==> src/rtl/rv32_pkg.sv <==
`default_nettype none
// +----------------------------------------------------------------------+
// | Module : rv32_pkg                                                    |
// | Brief  : Shared types for the rv32 memory arbiter (state, grant).    |
// | Rev    : 1.0  initial release                                        |
// +----------------------------------------------------------------------+
package rv32_pkg;

    localparam int c_XLEN_DEFAULT = 32;

    typedef enum logic [1:0] {
        IDLE    = 2'd0,
        BUSY_IF = 2'd1,
        BUSY_DM = 2'd2,
        DONE    = 2'd3
    } arb_state_e;

    typedef enum logic {
        GNT_IF = 1'b0,
        GNT_DM = 1'b1
    } grant_e;

endpackage
`default_nettype wire

==> src/rtl/rv32_arb_prio.sv <==
`default_nettype none
// +----------------------------------------------------------------------+
// | Module : rv32_arb_prio                                               |
// | Brief  : Fetch/data grant select with data-streak starvation guard.  |
// | Rev    : 1.0  initial release                                        |
// +----------------------------------------------------------------------+
module rv32_arb_prio
    import rv32_pkg::*;
#(
    parameter int STREAK_MAX = 4
) (
    input  logic   clk,
    input  logic   reset,
    input  logic   if_req,
    input  logic   dm_req,
    input  logic   idle,
    output grant_e grant
);

    localparam int c_STREAK_W = (STREAK_MAX < 1) ? 1 : $clog2(STREAK_MAX + 1);
    localparam logic [c_STREAK_W-1:0] c_STREAK_SAT = c_STREAK_W'(STREAK_MAX);

    logic [c_STREAK_W-1:0] r_streak;
    logic                  w_sat;

    assign w_sat = (r_streak == c_STREAK_SAT);

    // Data wins a tie unless fetch has already waited through a full streak.
    always_comb begin
        grant = GNT_IF;
        if (dm_req && !(if_req && w_sat)) begin
            grant = GNT_DM;
        end
    end

    always_ff @(posedge clk) begin
        if (reset) begin
            r_streak <= '0;
        end else if (idle && (if_req || dm_req)) begin
            if (grant == GNT_IF) begin
                r_streak <= '0;
            end else if (if_req && !w_sat) begin
                r_streak <= r_streak + c_STREAK_W'(1);
            end
        end
    end

endmodule
`default_nettype wire

==> src/rtl/rv32_mem_arb.sv <==
`default_nettype none
// +----------------------------------------------------------------------+
// | Module : rv32_mem_arb                                                |
// | Brief  : Single-port memory arbiter between fetch and data ports.    |
// |          Define ARB_TIMEOUT_EN to enable the ack-wait timeout.       |
// | Rev    : 1.0  initial release                                        |
// +----------------------------------------------------------------------+
module rv32_mem_arb
    import rv32_pkg::*;
#(
    parameter int XLEN           = c_XLEN_DEFAULT,
    parameter int STREAK_MAX     = 4,
    parameter int TIMEOUT_CYCLES = 255
) (
    input  logic            clk,
    input  logic            reset,
    input  logic            if_req,
    input  logic [XLEN-1:0] if_addr,
    output logic [XLEN-1:0] if_rdata,
    output logic            if_ready,
    input  logic            dm_req,
    input  logic            dm_we,
    input  logic [XLEN-1:0] dm_addr,
    input  logic [XLEN-1:0] dm_wdata,
    output logic [XLEN-1:0] dm_rdata,
    output logic            dm_ready,
    output logic            mem_req,
    output logic            mem_we,
    output logic [XLEN-1:0] mem_addr,
    output logic [XLEN-1:0] mem_wdata,
    input  logic            mem_ack,
    input  logic [XLEN-1:0] mem_rdata,
    output logic            stall,
    output logic            err
);

    arb_state_e      r_state;
    arb_state_e      w_state_nxt;
    grant_e          w_grant;
    logic            w_idle;
    logic            w_busy;
    logic            w_any_req;
    logic            w_timeout;
    logic            w_finish;
    logic            r_mem_req;
    logic            r_mem_we;
    logic            r_if_ready;
    logic            r_dm_ready;
    logic [XLEN-1:0] r_mem_addr;
    logic [XLEN-1:0] r_mem_wdata;
    logic [XLEN-1:0] r_if_rdata;
    logic [XLEN-1:0] r_dm_rdata;

    assign w_idle    = (r_state == IDLE);
    assign w_busy    = (r_state == BUSY_IF) || (r_state == BUSY_DM);
    assign w_any_req = if_req || dm_req;
    assign w_finish  = w_busy && (mem_ack || w_timeout);

    rv32_arb_prio #(
        .STREAK_MAX (STREAK_MAX)
    ) u_prio (
        .clk    (clk),
        .reset  (reset),
        .if_req (if_req),
        .dm_req (dm_req),
        .idle   (w_idle),
        .grant  (w_grant)
    );

    always_ff @(posedge clk) begin
        if (reset) begin
            r_state <= IDLE;
        end else begin
            r_state <= w_state_nxt;
        end
    end

    always_comb begin
        w_state_nxt = r_state;
        case (r_state)
            IDLE: begin
                if (w_any_req) begin
                    w_state_nxt = (w_grant == GNT_DM) ? BUSY_DM : BUSY_IF;
                end
            end
            BUSY_IF, BUSY_DM: begin
                if (w_finish) begin
                    w_state_nxt = DONE;
                end
            end
            DONE:    w_state_nxt = IDLE;
            default: w_state_nxt = IDLE;
        endcase
    end

    // Ready pulses default low; a timed-out transaction returns zero data.
    always_ff @(posedge clk) begin
        if (reset) begin
            r_mem_req   <= 1'b0;
            r_mem_we    <= 1'b0;
            r_mem_addr  <= '0;
            r_mem_wdata <= '0;
            r_if_ready  <= 1'b0;
            r_dm_ready  <= 1'b0;
            r_if_rdata  <= '0;
            r_dm_rdata  <= '0;
        end else begin
            r_if_ready <= 1'b0;
            r_dm_ready <= 1'b0;
            if (w_idle && w_any_req) begin
                r_mem_req <= 1'b1;
                if (w_grant == GNT_DM) begin
                    r_mem_we    <= dm_we;
                    r_mem_addr  <= dm_addr;
                    r_mem_wdata <= dm_wdata;
                end else begin
                    r_mem_we    <= 1'b0;
                    r_mem_addr  <= if_addr;
                    r_mem_wdata <= '0;
                end
            end
            if (w_finish) begin
                r_mem_req <= 1'b0;
                if (r_state == BUSY_IF) begin
                    r_if_ready <= 1'b1;
                    r_if_rdata <= mem_ack ? mem_rdata : '0;
                end else begin
                    r_dm_ready <= 1'b1;
                    r_dm_rdata <= mem_ack ? mem_rdata : '0;
                end
            end
        end
    end

`ifdef ARB_TIMEOUT_EN
    localparam int c_TMR_W = $clog2(TIMEOUT_CYCLES + 1);

    logic [c_TMR_W-1:0] r_timer;
    logic               r_err;

    // Timer reads 0 in the first BUSY cycle; an ack in the final cycle wins.
    assign w_timeout = w_busy && !mem_ack && (r_timer == c_TMR_W'(TIMEOUT_CYCLES - 1));

    always_ff @(posedge clk) begin
        if (reset) begin
            r_timer <= '0;
            r_err   <= 1'b0;
        end else begin
            r_err   <= w_timeout;
            r_timer <= w_busy ? (r_timer + c_TMR_W'(1)) : '0;
        end
    end

    assign err = r_err;
`else
    logic w_unused_timeout;
    assign w_unused_timeout = (TIMEOUT_CYCLES != 0);
    assign w_timeout        = 1'b0;
    assign err              = 1'b0;
`endif

    assign mem_req   = r_mem_req;
    assign mem_we    = r_mem_we;
    assign mem_addr  = r_mem_addr;
    assign mem_wdata = r_mem_wdata;
    assign if_ready  = r_if_ready;
    assign dm_ready  = r_dm_ready;
    assign if_rdata  = r_if_rdata;
    assign dm_rdata  = r_dm_rdata;
    assign stall     = (if_req && !r_if_ready) || (dm_req && !r_dm_ready);

endmodule
`default_nettype wire

==> config.mk <==
export PLATFORM = asap7
export DESIGN_NAME = rv32_mem_arb
export DESIGN_NICKNAME = d
export VERILOG_FILES = /design/src/rtl/rv32_pkg.sv /design/src/rtl/rv32_arb_prio.sv /design/src/rtl/rv32_mem_arb.sv
export SDC_FILE = /design/constraint.sdc
export NUM_CORES = 1
export LEC_CHECK = 0
export ABC_CLOCK_PERIOD_IN_PS = 190
export BUFFER_PORTS_ARGS = -buffer_cell BUFx2_ASAP7_75t_R
export CORE_ASPECT_RATIO = 1.5
export CORE_MARGIN = 1
export CORE_UTILIZATION = 40
export CORNER = BC
export DETAILED_ROUTE_END_ITERATION = 8
export GPL_ROUTABILITY_DRIVEN = 0
export PLACE_DENSITY_LB_ADDON = 0.2
export SYNTH_ARGS = -nofsm -noshare
export SYNTH_HDL_FRONTEND = slang
export SYNTH_SLANG_ARGS = --single-unit
==> constraint.sdc <==
# times in ps, capacitances in fF
create_clock -name clk -period 190 [get_ports clk]
set_input_delay 28.5 -clock clk [delete_from_list [all_inputs] [get_ports clk]]
set_output_delay 28.5 -clock clk [all_outputs]
set_load 1 [all_outputs]
== Yosys cells after proc, flatten, opt, wreduce, memory -nomap -nowiden ==
Cells that the tools add are included.

* Flip-flop bits (word level): 137
* Input bits: 134
* Output and inout port bits: 134
* Logic and storage cells: 55

* Add/subtract/negate cells: 1
* Equality and inequality tests: 7
* Mux-type cells: 13
* Bitwise operators: 2
* Reduce and logical (&&, ||, !) cells: 22

{| class="wikitable"
|+ Operators with widths
! cell !! count
|-
| two-way mux 32 bit || 3
|-
| AND reduction 2 bit || 4
|-
| logical AND 1 bit || 7
|-
| two-way mux 2 bit || 3
|-
| two-way mux 3 bit || 2
|-
| != test 2 bit, second input constant || 3
|-
| one-hot mux 2 bit (3 select lines) || 1
|-
| OR reduction 2 bit || 3
|-
| equality test 2 bit, second input constant || 2
|-
| logical NOT 1 bit || 4
|-
| two-way mux 1 bit || 4
|-
| adder 3 x 1 -> 3 bit, second input constant || 1
|-
| equality test 3 bit, second input constant || 1
|-
| logical OR 1 bit || 3
|-
| equality test 2 x 1 -> 1 bit, second input constant || 1
|-
| logical NOT 2 bit || 1
|-
| NOT 1 bit || 2
|}

== Logic depth before layout (Yosys ltp) ==
Gate-level depths: netlist of the first run.

* Depth after elaboration: 8
* Mapped depth: 7
* Mapped depth without buffers: 4

== By module ==
Synthesis of the first run repeated with hierarchy kept, for this count alone.

* Cell total of the unflattened synthesis: 692
* Area total of the unflattened synthesis: 88.224 um^2

{| class="wikitable"
|+ By module, submodules not included
! module !! times used !! cells an instance !! area an instance (um^2) !! sequential area each (um^2)
|-
| rv32_mem_arb || 1 || 668 || 85.366 || 39.074
|-
| rv32_arb_prio || 1 || 24 || 2.858 || 0.875
|}

== Worst setup path after synthesis of the first run ==
OpenSTA, ideal clock, no wires.

* Path type: flip-flop to flip-flop
* From: register r_state[1]
* To: register r_if_rdata[15] (netlist: if_rdata[15])
* Library setup time: 15.2 ps
* Arrival: 165.0 ps
* Required time: 174.8 ps
* Slack: 9.8 ps
* Cell stages (with the launch flop): 7
* Buffers on the path: 2
* Clock period less this slack: 180.2 ps
* Cells stage by stage: DFFHQNx1 INVx1 OR3x1 BUFx3 BUFx6f NAND2x1 OA211x2

* Word-level cells in the longest chain between the ends: 4
* Elaborated cells between the ends (all ways): 5
* Classes of those cells: eq/ne (2); reduce/logical (3)

{| class="wikitable"
|+ Ends and longest elaborated chain
! what !! RTL line !! text
|-
| from (decl) || rv32_mem_arb.sv:37 || <nowiki>arb_state_e r_state;</nowiki>
|-
| from (signal assigned) || rv32_mem_arb.sv:74 || <nowiki>r_state <= w_state_nxt;</nowiki>
|-
| equality test 2 x 1 -> 1 bit or equality test 2 bit (tied branches) || rv32_mem_arb.sv:55, rv32_mem_arb.sv:124 ||
|-
| logical OR 1 bit || rv32_mem_arb.sv:55 || <nowiki>assign w_busy = (r_state == BUSY_IF) || (r_state == BUSY_DM);</nowiki>
|-
| logical AND 1 bit || rv32_mem_arb.sv:57 || <nowiki>assign w_finish = w_busy && (mem_ack || w_timeout);</nowiki>
|-
| AND reduction 2 bit (no source line) (*) || - ||
|-
| to (signal assigned) || rv32_mem_arb.sv:126 || <nowiki>r_if_rdata <= mem_ack ? mem_rdata : '0;</nowiki>
|-
| to (decl) || rv32_mem_arb.sv:51 || <nowiki>logic [XLEN-1:0] r_if_rdata;</nowiki>
|}

Every way passes the cells marked *; elsewhere a longest branch is shown, timed or not.
A chain may end at the register's enable or synchronous reset.

== Worst setup path in the final report of the first run ==
* From: register r_state[0]
* To: register r_mem_addr[29] (netlist: mem_addr[29])

* Word-level cells in the longest chain between the ends: 2

{| class="wikitable"
|+ Ends and longest elaborated chain
! what !! RTL line !! text
|-
| logical NOT 2 bit || rv32_mem_arb.sv:54 || <nowiki>assign w_idle = (r_state == IDLE);</nowiki>
|-
| logical AND 1 bit || rv32_mem_arb.sv:110 || <nowiki>if (w_idle && w_any_req) begin</nowiki>
|-
| to (signal assigned) || rv32_mem_arb.sv:114 || <nowiki>r_mem_addr <= dm_addr;</nowiki>
|-
| to (signal assigned) || rv32_mem_arb.sv:118 || <nowiki>r_mem_addr <= if_addr;</nowiki>
|-
| to (decl) || rv32_mem_arb.sv:49 || <nowiki>logic [XLEN-1:0] r_mem_addr;</nowiki>
|}

No other way between the ends.

==> flow_summary_export.csv, run 1 <==
group,metric,value,unit
status,status,"finished, final reports clean",
logic_synthesis,ys_types,26,
critical_path,slowest_delay,61,ps
global_route,grt_pass1_vias,7441,
critical_path,worst-path-buf-inv,2,
logic_synthesis,synth.avg_cell_area,0.126,um^2
timing,setup_viol,0,
timing,hold_violations,0,
critical_path,worst_setup_path_start_kind,"register",
drt,vias_per_cell,5.93,
timing,tns,0,ps
drt,dr_wl_m4,239,um
layout,nets,1250,
timing,rsz0062_at_grt,"no",
layout,antenna_cells,0,
critical_path,cpLargestDelayFamily,"flip-flops",
die,io_pins,268,
drt,drt-m2-wl,760,um
placed_design,post-place-ws,11.4,ps
global_route,grt-ovfl-total,0,
power_and_ir_drop,powerDensity,25400,nW/um^2
global_route,track_usage,0.0967,
drt,drc,0,
clock_network,cts_resized,0,
drt,detail-route-antenna-nets,0,
power_and_ir_drop,peakVddDrop,6.86,mV
placed_design,io_buffers,266,
clock_network,numCtsBuffers,17,
clock_network,clockBufferDepth,2,
timing,period_share,0.972,
logic_synthesis,ys_ff_latch,137,
clock_network,htreeDepth,4,
critical_path,cp_max_fo,18,
logic_synthesis,synthesis.area,86.6,um^2
layout,syn_to_final_growth,45.2,%
critical_path,worstPathCellList,"AND3x4 -> BUFx3 -> OA21x2 -> AND3x2 -> BUFx2",
critical_path,cp_slowest_cell,"DFFHQNx1",
global_route,grt_pass1_wl,3500,um
logic_synthesis,ys_warn_count,1,
critical_path,reg2reg_slack,5,ps
die,dieArea,281,um^2
timing,drv_slew,0,
placed_design,dpl.hpwl,1600,um
power_and_ir_drop,leakage,80.5,nW
drt,wl_m3,1100,um
logic_synthesis,seq_area_frac_synth,0.461,
die,die_w,14.0,um
logic_synthesis,syn_nets,823,
drt,wl,2230,um
logic_synthesis,synth_cells,689,
layout,drive_above_1_share,0.573,
die,rows,66,
die,die_h,20.0,um
timing,max_freq,5410,MHz
critical_path,critPathCaptureType,"register",
timing,layout_min_cycle_time,185,ps
timing,fin_skew,2.83,ps
global_route,grt_max_degree,50,
job,maxCapViolCount,0,
clock_network,clock_latency,61,ps
timing,setup_slack,5.27,ps
worst_hold_path,worstHoldPathType,"in -> reg",
clock_network,cts_tree,"done",
die,core_area,214,um^2
drt,wire_per_inst,1.77,um
logic_synthesis,synth_ff_type,"DFFHQNx1",
drt,vias,7477,
critical_path,criticalPathCategory,"reg -> reg",
drt,drt_first_pass_iters,4,
die,start_util,0.405,
clock_network,clock_sinks,137,
logic_synthesis,async_reset_ff_frac,0,
timing,worst_slew_pin_slew,63.9,ps
clock_network,cts-root-buf,"BUFx4",
layout,fill_cells,1155,
drt,dr.first_iter.drc_count,98,
critical_path,worstPathArrival,237,ps
clock_network,path_clk_slew,11,ps
critical_path,required,242,ps
timing,slew_headroom,0.800,
layer usage:
layer	share of wire	up-vias	GRT usage
M5	0.061	2	0.0438
M6	0	0	0
M1	-	3088	-
M4	0.11	153	0.0488
M2	0.34	3811	0.178
M3	0.49	423	0.202
M7	0	-	0
worst min-delay path, stage by stage:
cell and delay (ps):
BUFx2 10, BUFx2 12, AND3x1 10, OA21x2 15
kinds of logic after synthesis:
| kind of cell | Yosys count | share of synthesized area |
|---|---|---|
| AOI/OAI and AO/OA | 143 | 0.186 |
| buffers and inverters | 195 | 0.129 |
| DFF | 137 | 0.461 |
| other | 1 | 0.000505 |
| and+or+nand+nor | 213 | 0.224 |
sequential cells by signal (all words and copies together) (netlist names):
register,cells
mem_addr,32
if_ready,1
mem_req,1
u_prio.r_streak,3
r_state,2
dm_ready,1
dm_rdata,32
mem_wdata,32
if_rdata,32
mem_we,1
final cells by class:
| class | count | area [um^2] | area share |
|---|---|---|---|
| timing repair buffer | 464 | 35.0 | 0.278 |
| tie | 1 | 0.0437 | 0.000348 |
| clock inverter | 8 | 0.656 | 0.00522 |
| multi-input combinational | 356 | 35.5 | 0.282 |
| tap | 132 | 3.85 | 0.0306 |
| clock buffer | 24 | 4.69 | 0.0373 |
| sequential | 137 | 39.9 | 0.318 |
| inverter | 139 | 6.09 | 0.0485 |
power breakdown:
group          internal (mW)  switching [mW]
combinational          0.424           0.328
sequential              1.24          0.0381
clock                  0.705           0.457
stage by stage:
step            util  cell area, um^2  hold slack (ps)  power (mW)  instances
5_1_grt        0.589              126           0.0982        3.28       1261
3_5_place_dp   0.504              108             43.1        1.95       1054
2_1_floorplan      -             86.6             24.9        1.76        689
3_3_place_gp   0.504              108             43.0        1.95       1054
4_1_cts        0.586              125            0.384        3.20       1252
6_report       0.589              126             3.50        3.19       1261
cells in the mapped netlist, types with 2 or more instances:
library cell | instances | area, um^2
AO21x1 | 2 | 0.175
NAND3x2 | 2 | 0.583
DFFHQNx1 | 137 | 39.9
AND3x2 | 6 | 0.612
INVx1 | 139 | 6.08
AO22x1 | 33 | 4.33
OA21x2 | 70 | 7.14
BUFx4f | 4 | 0.467
AND2x2 | 34 | 2.97
BUFx2 | 33 | 2.41
OA211x2 | 35 | 4.08
OR3x1 | 65 | 5.69
BUFx6f | 3 | 0.437
AND3x1 | 63 | 5.51
BUFx3 | 14 | 1.22
NAND2x1 | 34 | 2.97
NOR2x1 | 5 | 0.437
BUFx12f | 2 | 0.525
placed cells by master, fill, tap and decap left out, types with 2 or more instances in the layout:
master,Yosys,routed
BUFx2,33,441
INVx1,139,138
DFFHQNx1,137,137
OA21x2,70,70
OR3x1,65,64
AND3x1,63,63
OA211x2,35,35
AND2x2,34,34
NAND2x1,34,34
AO22x1,33,33
BUFx10,0,16
BUFx6f,3,14
BUFx3,14,10
AND3x2,6,6
INVx3,0,6
NOR2x1,5,5
BUFx4f,4,3
NAND3x2,2,2
AO21x1,2,2
BUFx12,0,2
worst paths after layout:
check,start,end,cells after the start
max,r_state[0],mem_addr[29],5
min,dm_wdata[5],mem_wdata[5],4
max reg2reg,r_state[0],mem_addr[29],5
min reg2reg,dm_rdata[8],dm_rdata[8],2
repair_timing:
item	CTS	global route
hold endpoints to repair	131	8
setup endpoints to repair	0	5
hold buffers	166	8
setup buffers	0	1
(Power assumes the default switching activity.)
==> inputs of run 2 (changes only) <==
- SETUP_SLACK_MARGIN: default -> 40.0
==> run 2 against run 1 <==
  * Setup slack better by 19 ps
  * Combinational power is 29% higher
  * Clock power is 17% higher
  * Via count is 8.1% higher
  * Clock skew is 0.41 ps higher
  * Routed wire length is 14% higher
  * Global-route usage is 0.79 points higher
  * Register-to-register slack better by 19 ps
==> flow_summary_export.csv, run 2 (same netlist as run 1, synthesis figures left out) <==
group,metric,value,unit
status,status,"finished, final reports clean",
global_route,grtUsagem4,0.0481,
power_and_ir_drop,leakage,104,nW
timing,period_share,0.873,
drt,detail-route-antenna-nets,0,
critical_path,r2r-start,"u_prio.r_streak[1]",
global_route,grt_pass1_vias,7795,
critical_path,criticalPathCategory,"reg -> reg",
clock_network,clock_sinks,137,
timing,layout_min_cycle_time,166,ps
die,rows,66,
layout,final-instance-count-excl-fill,1352,
global_route,m2_usage,0.199,
drt,wire_per_inst,1.88,um
die,dieArea,281,um^2
layout,drive_above_1_share,0.655,
global_route,grt-ovfl-total,0,
timing,drv_slew,0,
layout,syn_to_final_growth,65.1,%
drt,wl,2540,um
critical_path,cp_slowest_cell,"DFFHQNx2",
drt,dr.first_iter.drc_count,124,
global_route,grt_max_degree,39,
die,io_pins,268,
drt,vias,8086,
critical_path,reg2reg_slack,24,ps
timing,setup_viol,0,
clock_network,path_clk_slew,11,ps
worst_hold_path,holdPathStages,4,
critical_path,worstPathCellList,"NAND3x2 -> OA21x2 -> BUFx6f -> BUFx4 -> OR3x1 -> AND3x1",
power_and_ir_drop,p_total,3.60,mW
critical_path,slowest_delay,48,ps
timing,setup_slack,24.1,ps
timing,tns,0,ps
die,die_w,14.0,um
placed_design,dpl.hpwl,1580,um
layout,fill_cells,1052,
placed_design,io_buffers,266,
clock_network,htreeDepth,4,
clock_network,clock_latency,61,ps
timing,whs,3.08,ps
die,die_h,20.0,um
global_route,track_usage,0.105,
die,start_util,0.405,
critical_path,critPathCaptureType,"register",
clock_network,cts-root-buf,"BUFx4",
timing,max_freq,6030,MHz
worst_hold_path,worstHoldPathType,"in -> reg",
layout,fin_area,143,um^2
global_route,grt_pass1_wl,3770,um
critical_path,worstPathArrival,219,ps
layout,layout_commonest_cell,"BUFx2",
power_and_ir_drop,powerDensity,25200,nW/um^2
global_route,grt.busiest_layer,"M3",
die,core_area,214,um^2
drt,drt_first_pass_iters,4,
critical_path,worst_setup_path_start_kind,"register",
critical_path,timing.rr.end,"mem_addr[9]",
critical_path,required,243,ps
timing,worst_slew_pin_slew,48.0,ps
critical_path,cp_max_fo,7,
clock_network,cts_tree,"done",
job,maxCapViolCount,0,
layout,final_cell_mix,"BUFx2 (305), BUFx3 (199), INVx1 (136)",
worst_hold_path,whs_endpoint,"r_state[1]",
placed_design,postPlaceCellArea,108,um^2
layout,antenna_cells,0,
clock_network,clockBufferDepth,2,
timing,slew_headroom,0.850,
layout,fin_util,0.669,
drt,vias_per_cell,5.98,
timing,rsz0062_at_grt,"yes",
critical_path,reg2reg_depth,6,
clock_network,numCtsBuffers,17,
drt,drc,0,
timing,hold_violations,0,
global_route,m3_usage,0.222,
timing,fin_skew,3.24,ps
placed_design,dp_cells,1056,
power_and_ir_drop,peakVddDrop,8.39,mV
worst_hold_path,min_from,"mem_ack",
layout,nets,1341,
placed_design,post-place-ws,15.7,ps
-- run 2: changes by cell type in the layout (fill, tap and decap cells not counted), sizes merged --
cell	change
BUF	+93
INV	-3
NOR2	+1
-- run 2: per-layer routing --
metal	up-vias	wire, um	share of wire
M2	4153	834	0.33
M6	0	0	0
M3	518	1300	0.51
M4	144	263	0.10
M1	3271	-	-
M7	-	0	0
M5	0	138	0.054
-- run 2: repair_timing --
action	CTS	global route
setup buffers	39	28
resized for setup	187	87
endpoints found under the hold margin	131	3
hold buffers	169	3
cloned	13	12
pin swaps	7	54
setup endpoints to repair	245	263
-- run 2: worst max path at each step --
stage                       start                 end  slack (ps)  cells after the start
6_report       u_prio.r_streak[1]         mem_addr[9]          24                      6
5_1_grt                  dm_ready               stall          18                      2
4_1_cts                  dm_ready               stall          24                      2
3_5_place_dp   u_prio.r_streak[1]        mem_wdata[7]          16                      5
3_3_place_gp   u_prio.r_streak[1]        mem_wdata[9]          17                      5
2_1_floorplan  u_prio.r_streak[1]  u_prio.r_streak[0]          21                      6
-- run 2: layout make-up --
| class | count | area [um^2] | area share |
|---|---|---|---|
| inverter | 139 | 6.12 | 0.0428 |
| multi-input combinational | 357 | 37.7 | 0.264 |
| clock buffer | 27 | 5.96 | 0.0417 |
| tie | 1 | 0.0437 | 0.000306 |
| tap | 132 | 3.85 | 0.0269 |
| clock inverter | 5 | 0.394 | 0.00275 |
| timing repair buffer | 554 | 48.9 | 0.342 |
| sequential | 137 | 40.0 | 0.280 |
-- run 2: power breakdown --
part | internal [mW] | switching [mW] | total [mW]
Clock | 0.898 | 0.461 | 1.36
Sequential | 1.24 | 0.0337 | 1.27
Combinational | 0.580 | 0.389 | 0.969
Total | 2.72 | 0.883 | 3.60
-- run 2: worst max-delay path: cells and delay by family (launching register included) --
family | cells | cell delay [ps]
and+or+nand+nor | 3 | 44
AOI/OAI and AO/OA | 1 | 21
buffers and inverters | 2 | 42
DFF | 1 | 48
==> inputs of run 3 (changes only) <==
- ABC_CLOCK_PERIOD_IN_PS: 190 -> 150
- clock period: 190 -> 150 ps (I/O delays scaled with it)
==> run 3 against run 2 <==
  * Clock skew increased by 0.82 ps
  * The flow now finishes with violations (setup timing)
  * Worst hold slack got worse by 0.34 ps
  * Combinational power increased by 27%
  * Clock power increased by 7%
  * Design area increased by 2.9%
  * Routed wire length increased by 5.0%
  * Via count increased by 9.3%
  * Critical path type unchanged
  * Power increased by 19%
  * Die area unchanged
==> flow_summary_export.csv, run 3 (same netlist as run 1, synthesis figures left out) <==
group,metric,value,unit
critical_path,worst-path-buf-inv,1,
critical_path,reg2reg_depth,5,
die,dieArea,281,um^2
critical_path,cpLargestDelayFamily,"flip-flops",
global_route,grt_pass1_wl,3960,um
drt,detail-route-antenna-nets,0,
drt,wl,2670,um
die,die_h,20.0,um
die,die_w,14.0,um
clock_network,clock_sinks,137,
critical_path,critPathCaptureType,"register",
status,violations,"setup timing",
drt,drc,0,
placed_design,io_buffers,266,
clock_network,htreeDepth,4,
global_route,grt-ovfl-total,0,
global_route,grt_pass1_vias,8352,
clock_network,cts_tree,"done",
layout,layout_commonest_cell,"BUFx2",
global_route,grt_max_degree,30,
drt,drt-m2-wl,851,um
timing,setup_viol,117,
critical_path,worstPathCellList,"NAND3x2 -> OA21x2 -> BUFx6f -> AND3x1 -> OA21x2",
drt,dr_wl_m4,290,um
clock_network,clock_latency,62,ps
power_and_ir_drop,leakage,103,nW
critical_path,cp_slowest_cell,"DFFHQNx2",
layout,drive_above_1_share,0.655,
layout,nets,1459,
timing,hold_violations,0,
drt,wire_per_inst,1.81,um
layout,antenna_cells,0,
timing,rsz0062_at_grt,"yes",
timing,drv_slew,0,
status,status,"finished, violations left",
critical_path,cp_num_cells,5,
critical_path,r2r-start,"u_prio.r_streak[1]",
timing,tns,-893,ps
placed_design,postPlaceCellArea,111,um^2
clock_network,clockBufferDepth,2,
power_and_ir_drop,p_total,4.29,mW
worst_hold_path,holdPathStages,4,
global_route,track_usage,0.109,
layout,final_cell_mix,"BUFx2 (433), BUFx3 (204), INVx1 (137)",
drt,wl_m3,1380,um
drt,drt_first_pass_iters,4,
clock_network,cts-root-buf,"BUFx4",
timing,max_freq,6140,MHz
critical_path,criticalPathCategory,"reg -> reg",
timing,fin_skew,4.07,ps
clock_network,path_clk_slew,12,ps
worst_hold_path,worstHoldPathType,"in -> reg",
power_and_ir_drop,peakVddDrop,9.56,mV
job,maxCapViolCount,0,
timing,period_share,1.09,
drt,dr.first_iter.drc_count,151,
critical_path,cp-startpoint,"u_prio.r_streak[1]",
critical_path,worstPathArrival,216,ps
critical_path,slowest_delay,47,ps
timing,worst_slew_pin_slew,46.4,ps
layout,fin_area,147,um^2
die,io_pins,268,
power_and_ir_drop,powerDensity,29200,nW/um^2
timing,slew_headroom,0.855,
die,rows,66,
drt,vias_per_cell,6.01,
timing,layout_min_cycle_time,163,ps
critical_path,cp_max_fo,16,
placed_design,post-place-ws,-14.7,ps
critical_path,required,203,ps
timing,setup_slack,-12.9,ps
clock_network,numCtsBuffers,17,
placed_design,dpl.hpwl,1630,um
drt,vias,8837,
critical_path,crit_top_cell,"OA21x2",
die,start_util,0.405,
critical_path,reg2reg_slack,-13,ps
layout,syn_to_final_growth,69.9,%
worst_hold_path,min_from,"if_addr[30]",
die,core_area,214,um^2
critical_path,worst_setup_path_start_kind,"register",
## run 3: timing repair
| item | CTS | global route |
|---|---|---|
| pin swaps | 31 | 3 |
| hold buffers | 234 | 58 |
| resized for setup | 162 | 15 |
| setup buffers | 39 | 15 |
| gates cloned | 11 | 2 |
| setup endpoints to repair | 270 | 270 |
| endpoints found under the hold margin | 132 | 30 |
## run 3: final cells by class
type                       count  area (um^2)
multi-input combinational    358         36.9
clock inverter                 4        0.321
timing repair buffer         671         55.0
tie                            1       0.0437
inverter                     139         6.11
fill                        1010         66.5
clock buffer                  28         4.90
sequential                   137         40.0
tap                          132         3.85
## run 3: worst paths after layout
| kind | endpoint |
|---|---|
| min reg2reg | dm_rdata[16] |
| min | mem_addr[30] |
| max | mem_wdata[16] |
| max reg2reg | mem_wdata[16] |
## run 3: power breakdown
group | internal, mW | leakage, nW | total (mW) | switching, mW
Sequential | 1.57 | 22.5 | 1.61 | 0.0454
Combinational | 0.739 | 75.4 | 1.23 | 0.495
Clock | 0.895 | 4.74 | 1.45 | 0.551
Total | 3.20 | 103 | 4.29 | 1.09
## run 3: routing by layer
| metal | GRT usage | vias to the layer above | share of wire |
|---|---|---|---|
| M3 | 0.230 | 678 | 0.52 |
| M6 | 0 | 0 | 0 |
| M2 | 0.205 | 4494 | 0.32 |
| M5 | 0.0501 | 0 | 0.056 |
| M4 | 0.0482 | 155 | 0.11 |
| M7 | 0 | - | 0 |
| M1 | - | 3510 | - |
## run 3: tightest hold or removal path: stages
cell and delay [ps]:
BUFx2 10, BUFx2 12, OR3x1 19, AND3x2 12
## run 3: per-stage QoR
step,std cells,hold WS (ps),util
detailed placement,1079,37.7,0.520
CTS,1395,-15.2,0.659
global route,1470,-0.267,0.689
floorplan,689,18.9,-
finish,1470,2.74,0.689
global placement,1079,37.6,0.520
